File: config.mk
export PLATFORM = asap7
export DESIGN_NAME = encryption_controller_flat
export DESIGN_NICKNAME = d
export VERILOG_FILES = /design/src/rtl/encryption_controller_if.sv /design/src/rtl/encryption_controller.sv /design/src/flat_wrapper.sv
export SDC_FILE = /design/constraint.sdc
export NUM_CORES = 1
export LEC_CHECK = 0
export BUFFER_PORTS_ARGS = -buffer_cell BUFx2_ASAP7_75t_R
export CAP_MARGIN = 0
export CELL_PAD_IN_SITES_DETAIL_PLACEMENT = 2
export CELL_PAD_IN_SITES_GLOBAL_PLACEMENT = 2
export CORE_AREA = 1 1 24.8 25
export CORNER = BC
export DETAILED_ROUTE_END_ITERATION = 16
export DIE_AREA = 0 0 25.8 26
export GPL_TIMING_DRIVEN = 0
export PLACE_DENSITY = 0.77
export SLEW_MARGIN = 20
export SYNTH_ARGS = -nofsm -noshare
export SYNTH_HDL_FRONTEND = slang
export SYNTH_SLANG_ARGS = --single-unit
File: constraint.sdc
# times in ps, capacitances in fF
create_clock -name clk -period 260 [get_ports clk]
set_clock_uncertainty 5 [all_clocks]
set_input_delay 39 -clock clk [delete_from_list [all_inputs] [get_ports clk]]
set_output_delay 39 -clock clk [all_outputs]
set_load 0.5 [all_outputs]
File: src/rtl/encryption_controller_if.sv
// Handshake and datapath-control bundle between the AES-128 encryption
// sequencer (slave side) and the datapath / key schedule (master side).
interface encryption_controller_if;
    logic         encrypt_enable;
    logic         key_ready;
    logic [127:0] data_in;
    logic [127:0] round_data;
    logic         sub_bytes_enable;
    logic         shift_rows_enable;
    logic         mix_cols_enable;
    logic         key_addition_enable;
    logic         load_state;
    logic [127:0] plaintext_out;
    logic [3:0]   round_key_sel;
    logic         key_expand_start;
    logic         busy;
    logic         done;
    logic         error;
    logic [127:0] encrypted_output;

    modport slave (
        input  encrypt_enable, key_ready, data_in, round_data,
        output sub_bytes_enable, shift_rows_enable, mix_cols_enable,
               key_addition_enable, load_state, plaintext_out, round_key_sel,
               key_expand_start, busy, done, error, encrypted_output
    );

    modport master (
        output encrypt_enable, key_ready, data_in, round_data,
        input  sub_bytes_enable, shift_rows_enable, mix_cols_enable,
               key_addition_enable, load_state, plaintext_out, round_key_sel,
               key_expand_start, busy, done, error, encrypted_output
    );
endinterface

File: src/rtl/encryption_controller.sv
// AES-128 encryption sequencer: key handshake, initial key addition, nine full
// rounds, final round without MixColumns, then ciphertext capture and done pulse.
module encryption_controller #(
    parameter int unsigned KEY_TIMEOUT = 15
) (
    input  logic                   clk,
    input  logic                   n_rst,
    encryption_controller_if.slave ctrl
);
    localparam logic [3:0] S_IDLE     = 4'd0;
    localparam logic [3:0] S_KEY_WAIT = 4'd1;
    localparam logic [3:0] S_LOAD     = 4'd2;
    localparam logic [3:0] S_INIT     = 4'd3;
    localparam logic [3:0] S_ROUND    = 4'd4;
    localparam logic [3:0] S_FINAL    = 4'd5;
    localparam logic [3:0] S_CAPTURE  = 4'd6;
    localparam logic [3:0] S_DONE     = 4'd7;
    localparam logic [3:0] S_ERROR    = 4'd8;

    localparam logic [3:0] LP_TIMEOUT    = 4'(KEY_TIMEOUT);
    localparam logic [3:0] LP_LAST_ROUND = 4'd9;
    localparam logic [3:0] LP_FINAL_KEY  = 4'd10;

    logic [3:0]   r_state, r_round, r_timeout;
    logic [3:0]   w_next_state, w_next_round, w_next_timeout;
    logic [127:0] r_plaintext, r_ciphertext;
    logic         r_sub, r_shift, r_mix, r_add, r_load, r_kes, r_busy, r_done, r_error;
    logic [3:0]   r_key_sel;
    logic         w_sub, w_shift, w_mix, w_add, w_load, w_kes, w_busy, w_done, w_error;
    logic [3:0]   w_key_sel;

    // Next-state, round counter and key-timeout counter.
    always_comb begin
        w_next_state   = r_state;
        w_next_round   = r_round;
        w_next_timeout = r_timeout;
        case (r_state)
            S_IDLE: begin
                if (ctrl.encrypt_enable) begin
                    w_next_state   = S_KEY_WAIT;
                    w_next_round   = 4'd0;
                    w_next_timeout = 4'd0;
                end else begin
                    w_next_state = S_IDLE;
                end
            end
            S_KEY_WAIT: begin
                if (ctrl.key_ready) begin
                    w_next_state = S_LOAD;
                end else begin
                    w_next_timeout = r_timeout + 4'd1;
                    if (w_next_timeout >= LP_TIMEOUT) begin
                        w_next_state = S_ERROR;
                    end else begin
                        w_next_state = S_KEY_WAIT;
                    end
                end
            end
            S_LOAD:  w_next_state = S_INIT;
            S_INIT: begin
                w_next_state = S_ROUND;
                w_next_round = 4'd1;
            end
            S_ROUND: begin
                // Clamp at the final key index so the counter can never run past 10.
                if (r_round >= LP_LAST_ROUND) begin
                    w_next_state = S_FINAL;
                    w_next_round = LP_FINAL_KEY;
                end else begin
                    w_next_state = S_ROUND;
                    w_next_round = r_round + 4'd1;
                end
            end
            S_FINAL:   w_next_state = S_CAPTURE;
            S_CAPTURE: w_next_state = S_DONE;
            S_DONE:    w_next_state = S_IDLE;
            S_ERROR:   w_next_state = S_IDLE;
            default: begin
                w_next_state   = S_IDLE;
                w_next_round   = 4'd0;
                w_next_timeout = 4'd0;
            end
        endcase
    end

    // Output decode of the upcoming state, so registered outputs line up with it.
    always_comb begin
        w_sub     = 1'b0;
        w_shift   = 1'b0;
        w_mix     = 1'b0;
        w_add     = 1'b0;
        w_load    = 1'b0;
        w_kes     = 1'b0;
        w_busy    = 1'b0;
        w_done    = 1'b0;
        w_error   = 1'b0;
        w_key_sel = 4'd0;
        case (w_next_state)
            S_IDLE: w_busy = 1'b0;
            S_KEY_WAIT: begin
                w_busy = 1'b1;
                w_kes  = (r_state == S_IDLE);
            end
            S_LOAD: begin
                w_busy = 1'b1;
                w_load = 1'b1;
            end
            S_INIT: begin
                w_busy = 1'b1;
                w_add  = 1'b1;
            end
            S_ROUND: begin
                w_busy    = 1'b1;
                w_sub     = 1'b1;
                w_shift   = 1'b1;
                w_mix     = 1'b1;
                w_add     = 1'b1;
                w_key_sel = w_next_round;
            end
            S_FINAL: begin
                w_busy    = 1'b1;
                w_sub     = 1'b1;
                w_shift   = 1'b1;
                w_add     = 1'b1;
                w_key_sel = LP_FINAL_KEY;
            end
            S_CAPTURE: w_busy = 1'b1;
            S_DONE: begin
                w_busy = 1'b1;
                w_done = 1'b1;
            end
            S_ERROR: begin
                w_busy  = 1'b1;
                w_error = 1'b1;
            end
            default: w_busy = 1'b0;
        endcase
    end

    // State, counters, plaintext/ciphertext holding registers and outputs.
    always_ff @(posedge clk or negedge n_rst) begin
        if (!n_rst) begin
            r_state      <= S_IDLE;
            r_round      <= 4'd0;
            r_timeout    <= 4'd0;
            r_plaintext  <= 128'd0;
            r_ciphertext <= 128'd0;
            r_sub        <= 1'b0;
            r_shift      <= 1'b0;
            r_mix        <= 1'b0;
            r_add        <= 1'b0;
            r_load       <= 1'b0;
            r_kes        <= 1'b0;
            r_busy       <= 1'b0;
            r_done       <= 1'b0;
            r_error      <= 1'b0;
            r_key_sel    <= 4'd0;
        end else begin
            r_state   <= w_next_state;
            r_round   <= w_next_round;
            r_timeout <= w_next_timeout;
            if ((r_state == S_IDLE) && ctrl.encrypt_enable) begin
                r_plaintext <= ctrl.data_in;
            end else begin
                r_plaintext <= r_plaintext;
            end
            if (r_state == S_CAPTURE) begin
                r_ciphertext <= ctrl.round_data;
            end else begin
                r_ciphertext <= r_ciphertext;
            end
            r_sub     <= w_sub;
            r_shift   <= w_shift;
            r_mix     <= w_mix;
            r_add     <= w_add;
            r_load    <= w_load;
            r_kes     <= w_kes;
            r_busy    <= w_busy;
            r_done    <= w_done;
            r_error   <= w_error;
            r_key_sel <= w_key_sel;
        end
    end

    assign ctrl.sub_bytes_enable    = r_sub;
    assign ctrl.shift_rows_enable   = r_shift;
    assign ctrl.mix_cols_enable     = r_mix;
    assign ctrl.key_addition_enable = r_add;
    assign ctrl.load_state          = r_load;
    assign ctrl.plaintext_out       = r_plaintext;
    assign ctrl.round_key_sel       = r_key_sel;
    assign ctrl.key_expand_start    = r_kes;
    assign ctrl.busy                = r_busy;
    assign ctrl.done                = r_done;
    assign ctrl.error               = r_error;
    assign ctrl.encrypted_output    = r_ciphertext;
endmodule

File: src/flat_wrapper.sv
// flat-port wrapper written by rule: the top's interface ports become plain ports
module encryption_controller_flat 
#(
    parameter int unsigned KEY_TIMEOUT = 15
)
  (clk, n_rst, ctrl_encrypt_enable, ctrl_key_ready, ctrl_data_in, ctrl_round_data, ctrl_sub_bytes_enable, ctrl_shift_rows_enable, ctrl_mix_cols_enable, ctrl_key_addition_enable, ctrl_load_state, ctrl_plaintext_out, ctrl_round_key_sel, ctrl_key_expand_start, ctrl_busy, ctrl_done, ctrl_error, ctrl_encrypted_output);
  encryption_controller_if ctrl_i ();
  input  logic clk;
  input  logic n_rst;
  input wire logic [$bits(ctrl_i.encrypt_enable)-1:0] ctrl_encrypt_enable;
  input wire logic [$bits(ctrl_i.key_ready)-1:0] ctrl_key_ready;
  input wire logic [$bits(ctrl_i.data_in)-1:0] ctrl_data_in;
  input wire logic [$bits(ctrl_i.round_data)-1:0] ctrl_round_data;
  output wire logic [$bits(ctrl_i.sub_bytes_enable)-1:0] ctrl_sub_bytes_enable;
  output wire logic [$bits(ctrl_i.shift_rows_enable)-1:0] ctrl_shift_rows_enable;
  output wire logic [$bits(ctrl_i.mix_cols_enable)-1:0] ctrl_mix_cols_enable;
  output wire logic [$bits(ctrl_i.key_addition_enable)-1:0] ctrl_key_addition_enable;
  output wire logic [$bits(ctrl_i.load_state)-1:0] ctrl_load_state;
  output wire logic [$bits(ctrl_i.plaintext_out)-1:0] ctrl_plaintext_out;
  output wire logic [$bits(ctrl_i.round_key_sel)-1:0] ctrl_round_key_sel;
  output wire logic [$bits(ctrl_i.key_expand_start)-1:0] ctrl_key_expand_start;
  output wire logic [$bits(ctrl_i.busy)-1:0] ctrl_busy;
  output wire logic [$bits(ctrl_i.done)-1:0] ctrl_done;
  output wire logic [$bits(ctrl_i.error)-1:0] ctrl_error;
  output wire logic [$bits(ctrl_i.encrypted_output)-1:0] ctrl_encrypted_output;
  assign ctrl_i.encrypt_enable = ctrl_encrypt_enable;
  assign ctrl_i.key_ready = ctrl_key_ready;
  assign ctrl_i.data_in = ctrl_data_in;
  assign ctrl_i.round_data = ctrl_round_data;
  assign ctrl_sub_bytes_enable = ctrl_i.sub_bytes_enable;
  assign ctrl_shift_rows_enable = ctrl_i.shift_rows_enable;
  assign ctrl_mix_cols_enable = ctrl_i.mix_cols_enable;
  assign ctrl_key_addition_enable = ctrl_i.key_addition_enable;
  assign ctrl_load_state = ctrl_i.load_state;
  assign ctrl_plaintext_out = ctrl_i.plaintext_out;
  assign ctrl_round_key_sel = ctrl_i.round_key_sel;
  assign ctrl_key_expand_start = ctrl_i.key_expand_start;
  assign ctrl_busy = ctrl_i.busy;
  assign ctrl_done = ctrl_i.done;
  assign ctrl_error = ctrl_i.error;
  assign ctrl_encrypted_output = ctrl_i.encrypted_output;
  encryption_controller #(.KEY_TIMEOUT(KEY_TIMEOUT)) u_core (.clk(clk), .n_rst(n_rst), .ctrl(ctrl_i));
endmodule
==> impl_results.md, run 1 <==
* Wire length of the first global-routing pass at 11000 um
* Pin count of the biggest net entering global routing at 79
* CP endpoint kind: flop
* Cell Rows at 88
* Most Frequent Cell on Critical Path: BUFx6f
* Routability Congestion at 0.596
* Vias in the first global route at 16700
* Core Region at 565 sq um
* Slew margin rel. at 0.395
* M4 wire len at 1080 um
* CP cell instances: BUFx6f -> AND2x2 -> AND3x1 -> BUFx6f -> BUFx6f -> BUFx2 -> AO21x1 -> BUFx2
* Worst-case clock buffer depth at 3
* CP max stage cell: DFFASRHQNx1
* Die width at 25.8 um
* Layout cell share with drive strength beyond 1 at 0.552
* DIE HEIGHT at 26 um
* Yosys reg bits at 279
* Post-CTS resize count at 0
* Sequential area share after synthesis at 0.590
* Buffer count from post-CTS setup fixing at 0
* CTS Root Cell: BUFx8
* Post-synthesis cell type count at 32
* Nature of the critical path startpoint: flop
* Commonest non-fill, non-tap cell in the layout: BUFx2
* Mapped Area at 179 sq um
* Vias at 17600
* Slowest stage delay, CP at 43 ps
* Worst VDD drop at 7.32 mV
* Total Routed Length at 8540 um
* Fin. Hold Viols at 0
* Final Power at 0.00880 W
* # fillers at 4029
* Post-Syn Area per Cell at 0.149 sq um
* Final worst slack at 27.3 ps
* Final setup viols at 0
* Number of synthesis warnings at 1
* CTS sink cnt at 279
* CTS Buf Count at 17
* Vias per inst at 6.40
* Synth Instances at 1203
* Initial DRC Count at 218
* Peak fanout along the critical path at 10
* Area growth, synth to finish at 57.1%
* Worst min path class: input pin to flop
* Static Leak at 137 nW
* Aggregate global routing overflow at 0
* GRT Total Usage at 0.133
* Maximum clock rate at 4300 MHz
* Post-DP HPWL at 4630 um
* Period utilization at 0.895
* Drc violations at 0
* Final Critical Period at 233 ps
* Core Util, Final at 0.499
* Hold buffer count at cts at 445
* Post-route ant nets at 0
* DR pass1 iterations at 4
* Cell area power density at 31300 mW/mm^2
* WHS at 2.91 ps
* Max Cap Viol at 0
* Max-slew violations at 0
* I/O pins at 529
* Commonest cells after routing, fill and taps aside: 1087 x BUFx2, 281 x INVx1, 279 x DFFASRHQNx1, 279 x TIEHIx1, 156 x AO21x1
* CTS tree: built
* Avg WL per Cell at 3.11 um
* Dpl ws at 38.9 ps
* Arrival time worst endpoint at 278 ps
* Antenna cells at 0
* Worst-Skew Late Latency at 67 ps
* Crit Path Category: flop to flop
* Outcome: completed
* Setup TNS at 0 ps
* DIE AREA at 671 sq um
* Final net count at 2820
* Worst slew pin tran at 194 ps
* I/O Buffers at 528
* WP data required at 305 ps
* H-tree lvl count at 1
* Clk slew on worst S/H paths at 19 ps
* M2 Routed Length at 2680 um
* Routed M3 length at 4360 um
* RSZ-0062 raised after global routing: false
* Initial core utilization at 0.318
[cells in the mapped netlist]
cell	n	share of area
OR3x1	3	0.0015
DFFASRHQNx1	279	0.59
NOR2x1	134	0.065
XNOR2x2	1	0.00089
TIEHIx1	1	0.00024
BUFx4f	2	0.0013
AOI22x1	1	0.00081
OR4x1	5	0.0028
OA21x2	5	0.0028
BUFx6f	19	0.015
XOR2x2	1	0.00089
AO21x2	110	0.063
AO222x2	1	0.00098
INVx1	281	0.069
OA211x2	2	0.0013
BUFx2	28	0.011
AND3x1	5	0.0024
INVx3	1	0.00041
OR4x2	1	0.00065
AND2x2	135	0.066
BUFx3	3	0.0015
AND3x2	1	0.00057
AND4x2	1	0.00065
AND4x1	6	0.0034
AO32x1	1	0.00065
INVx2	1	0.00033
AO21x1	156	0.076
AOI21x1	1	0.00065
NAND2x1	1	0.00049
OR2x2	5	0.0024
AND5x1	1	0.00065
BUFx12f	11	0.016
[where the power goes]
part / internal (W) / switching, W / leakage, nW
Sequential: 0.00266 / 0.000507 / 31.6
Combinational: 0.00235 / 0.00198 / 99.0
Clock: 0.000680 / 0.000630 / 6.55
[critical path, delay by kind of cell (launching register included)]
family	cells	cell delay [ps]
compound gates	1	20
buf+inv	5	94
simple gates	2	43
flops	1	43
[area by class of cell]
type                            count  area, sq um  share of cell area
Clock buffer                       25         6.23              0.0221
Timing Repair Buffer             1060         78.1               0.277
Buffer                             63         8.19              0.0291
Multi-Input combinational cell    577         52.8               0.188
Sequential cell                   279          106               0.376
Inverter                          283         12.4              0.0441
Tap cell                          176         5.13              0.0182
Clock inverter                      5        0.744             0.00264
Tie cell                          279         12.2              0.0433
[state kept, by name, indices dropped and copies added (netlist names)]
register                         count
u_core.ctrl.busy                     1
u_core.ctrl.done                     1
u_core.ctrl.encrypted_output       128
u_core.ctrl.error                    1
u_core.ctrl.key_addition_enable      1
u_core.ctrl.key_expand_start         1
u_core.ctrl.load_state               1
u_core.ctrl.mix_cols_enable          1
u_core.ctrl.plaintext_out          128
u_core.ctrl.round_key_sel            4
u_core.ctrl.sub_bytes_enable         1
u_core.r_round                       4
u_core.r_state                       3
u_core.r_timeout                     4
[worst paths after layout]
path / start / end / slack (ps) / cells past startpoint
worst max-delay path: u_core.ctrl.error / u_core.ctrl.plaintext_out[103] / 27 / 8
max in group asynchronous: n_rst / u_core.ctrl.encrypted_output[23] / 153 / 4
worst min register to register: u_core.ctrl.encrypted_output[47] / u_core.ctrl.encrypted_output[47] / 43 / 2
worst max register to register: u_core.ctrl.error / u_core.ctrl.plaintext_out[103] / 27 / 8
min in group asynchronous: n_rst / u_core.ctrl.encrypted_output[36] / 7 / 3
worst min-delay path: ctrl_data_in[89] / u_core.ctrl.plaintext_out[89] / 3 / 4
[per-stage QoR]
stage	std cells	area [sq um]
5_1_grt	2747	282
3_5_place_dp	2188	236
4_1_cts	2663	276
2_1_floorplan	1481	191
3_3_place_gp	2185	235
6_report	2747	282
[per-layer routing]
layer  GRT usage  vias to the layer above  part of all wire
M7             0                        -           0.00012
M6             0                        2                 0
M5        0.0424                        2             0.049
M4        0.0706                      282              0.13
M3         0.279                     1412              0.51
M2         0.262                     9850              0.31
M1             -                     6029                 -
[cell families (layout without fill, tap and decap cells)]
family	Yosys count	in the layout	synth area share
buffers and inverters	346	1436	0.115
AND/OR/NAND/NOR	298	298	0.147
flip-flops	279	279	0.590
AO/OA/AOI/OAI	277	277	0.146
XOR/XNOR	2	2	0.00179
other	1	279	0.000244
Note: power is estimated with default switching activity, not from simulation.
==> run 2: changes to the inputs <==
CORE_AREA = 1 1 27.9 28.1   (was 1 1 24.8 25)
CTS_BUF_LIST = BUFx8_ASAP7_75t_R   (was default)
DIE_AREA = 0 0 28.9 29.1   (was 0 0 25.8 26)
MAX_ROUTING_LAYER = M5   (was default)
PLACE_DENSITY = 0.63   (was 0.77)
==> impl_results.md, run 2 (synthesis results as in run 1) <==
* Worst r2r path cells at 7 (was 8)
* Commonest non-fill, non-tap cell in the layout: BUFx2 (unchanged)
* Period utilization at 0.874 (was 0.895)
* Cell area power density at 30500 mW/mm^2 (was 31300 mW/mm^2)
* Final Cell Area at 276 sq um (was 282 sq um)
* Worst slew pin tran at 236 ps (was 194 ps)
* Final Critical Period at 227 ps (was 233 ps)
* Initial core utilization at 0.247 (was 0.318)
* Antenna cells at 0 (unchanged)
* Placement Cell Area at 238 sq um (was 236 sq um)
* GRT Total Usage at 0.122 (was 0.133)
* Max Cap Viol at 0 (unchanged)
* Pin count of the biggest net entering global routing at 77 (was 79)
* CTS Buf Count at 37 (was 17)
* DIE AREA at 841 sq um (was 671 sq um)
* CTS sink cnt at 279 (unchanged)
* Initial DRC Count at 210 (was 218)
* Final setup viols at 0 (unchanged)
* Worst min path class: input pin to flop (unchanged)
* I/O pins at 529 (unchanged)
* Reg2Reg Capture Point: u_core.ctrl.encrypted_output[2] (was u_core.ctrl.plaintext_out[103])
* Final net count at 2703 (was 2820)
* Static Leak at 132 nW (was 137 nW)
* Drc violations at 0 (unchanged)
* Sink of the worst hold path: u_core.ctrl.encrypted_output[50] (was u_core.ctrl.plaintext_out[89])
* Wire length of the first global-routing pass at 9810 um (was 11000 um)
* DIE HEIGHT at 29.1 um (was 26 um)
* Worst-case clock buffer depth at 3 (unchanged)
* RSZ-0062 raised after global routing: false (unchanged)
* Vias in the first global route at 16000 (was 16700)
* WP data required at 303 ps (was 305 ps)
* Core Region at 725 sq um (was 565 sq um)
* M4 wire len at 779 um (was 1080 um)
* Buffer count from post-CTS setup fixing at 0 (unchanged)
* Outcome: completed (unchanged)
* Worst VDD drop at 9.20 mV (was 7.32 mV)
* Post-DP HPWL at 4720 um (was 4630 um)
* Vias per inst at 5.75 (was 6.40)
* Peak fanout along the critical path at 10 (unchanged)
* Post-CTS resize count at 0 (unchanged)
* Max-slew violations at 0 (unchanged)
* Routability Congestion at 0.606 (was 0.596)
* Hold Crit Depth at 4 (unchanged)
* Hold buffer count at cts at 392 (was 445)
* Maximum clock rate at 4400 MHz (was 4300 MHz)
* CP endpoint kind: flop (unchanged)
* FF+latch area at 106 sq um (unchanged)
* Crit Path Category: flop to flop (unchanged)
* Vias at 15600 (was 17600)
* DR pass1 iterations at 4 (unchanged)
* # fillers at 4639 (was 4029)
* Hold Path Origin: ctrl_round_data[50] (was ctrl_data_in[89])
* Post-route ant nets at 0 (unchanged)
* Commonest cells after routing, fill and taps aside: 947 x BUFx2, 296 x INVx1, 279 x DFFASRHQNx1, 279 x TIEHIx1, 156 x AO21x1 (was 1087 x BUFx2, 281 x INVx1, 279 x DFFASRHQNx1, 279 x TIEHIx1, 156 x AO21x1)
* Non-filler cells, final at 2717 (was 2747)
* CTS Root Cell: BUFx8 (unchanged)
* M2 Routed Length at 2540 um (was 2680 um)
* Area growth, synth to finish at 53.7% (was 57.1%)
* Cell Rows at 100 (was 88)
* I/O Buffers at 528 (unchanged)
* FF-to-FF setup slack at 33 ps (was 27 ps)
* Placed cells at 2263 (was 2188)
* Worst r2r src: u_core.r_state[0] (was u_core.ctrl.error)
* Die width at 28.9 um (was 25.8 um)
* Total Routed Length at 6640 um (was 8540 um)
* Fin. Hold Viols at 0 (unchanged)
* Avg WL per Cell at 2.44 um (was 3.11 um)
* Nature of the critical path startpoint: flop (unchanged)
* H-tree lvl count at 2 (was 1)
* Arrival time worst endpoint at 270 ps (was 278 ps)
* Footprint of the multi-input gates at 52.8 sq um (unchanged)
* Clk slew on worst S/H paths at 12 ps (was 19 ps)
* Aggregate global routing overflow at 0 (unchanged)
* CTS tree: built (unchanged)
* Slew margin rel. at 0.262 (was 0.395)
* Routed M3 length at 2990 um (was 4360 um)
* Layout cell share with drive strength beyond 1 at 0.526 (was 0.552)
* Core Util, Final at 0.380 (was 0.499)
* Worst-Skew Late Latency at 62 ps (was 67 ps)
* CP startpoint: u_core.r_state[0] (was u_core.ctrl.error)
==> run 2: cell count changes in the layout (fill, tap and decap cells not counted), sizes merged <==
| cell | previous run | this run |
|---|---|---|
| BUF | 1148 | 1031 |
| INV | 287 | 300 |
| CKINVDC | 1 | 0 |
==> run 2: final cells by class <==
cell class | count | area share
flip-flops and latches | 279 | 0.384
plain buffers | 63 | 0.0297
clock inverters | 17 | 0.00302
clock buffers | 45 | 0.0286
well taps | 251 | 0.0266
tie cells | 279 | 0.0443
inverters | 283 | 0.0451
repair buffers | 923 | 0.247
multi-input cells | 577 | 0.192
==> run 2: where the power goes <==
part | internal, W | total [W] | switching (W)
Combinational | 0.00218 | 0.00389 | 0.00171
Clock | 0.000795 | 0.00141 | 0.000610
Sequential | 0.00266 | 0.00309 | 0.000428
==> run 2: through the flow <==
| step | hold slack (ps) | worst slack (ps) | power, W | setup TNS [ps] |
|---|---|---|---|---|
| finish | 6.82 | 32.8 | 0.00839 | 0 |
| global route | 1.59 | 20.7 | 0.00874 | 0 |
| CTS | 0.554 | 31.3 | 0.00843 | 0 |
| detailed placement | 42.3 | 36.4 | 0.00686 | 0 |
| global placement | 42.9 | -179 | 0.00684 | -43238 |
| floorplan | 17.1 | 63.4 | 0.00547 | 0 |
==> run 2: per-layer routing <==
layer / vias up / share of wire / GRT usage
M1: 5807 / - / -
M2: 8593 / 0.38 / 0.204
M3: 940 / 0.45 / 0.181
M4: 289 / 0.12 / 0.0475
M5: 0 / 0.049 / 0.0282
M6: 0 / 0 / -
M7: - / 0 / -
==> run 2: worst max-delay path by stage <==
stage	end	slack (ps)	depth (start not counted)
3_5_place_dp	u_core.ctrl.encrypted_output[0]	36	7
3_3_place_gp	u_core.ctrl.round_key_sel[3]	-179	1
4_1_cts	u_core.ctrl.encrypted_output[15]	31	7
5_1_grt	u_core.ctrl.encrypted_output[0]	21	7
2_1_floorplan	u_core.ctrl.encrypted_output[0]	63	7
6_report	u_core.ctrl.encrypted_output[2]	33	7
==> run 2: critical path, stage by stage, from the launching register on <==
cell and delay, ps:
DFFASRHQNx1 54, INVx1 26, OR4x1 37, INVx2 12
BUFx6f 17, BUFx6f 21, AND2x2 16, AO21x2 12
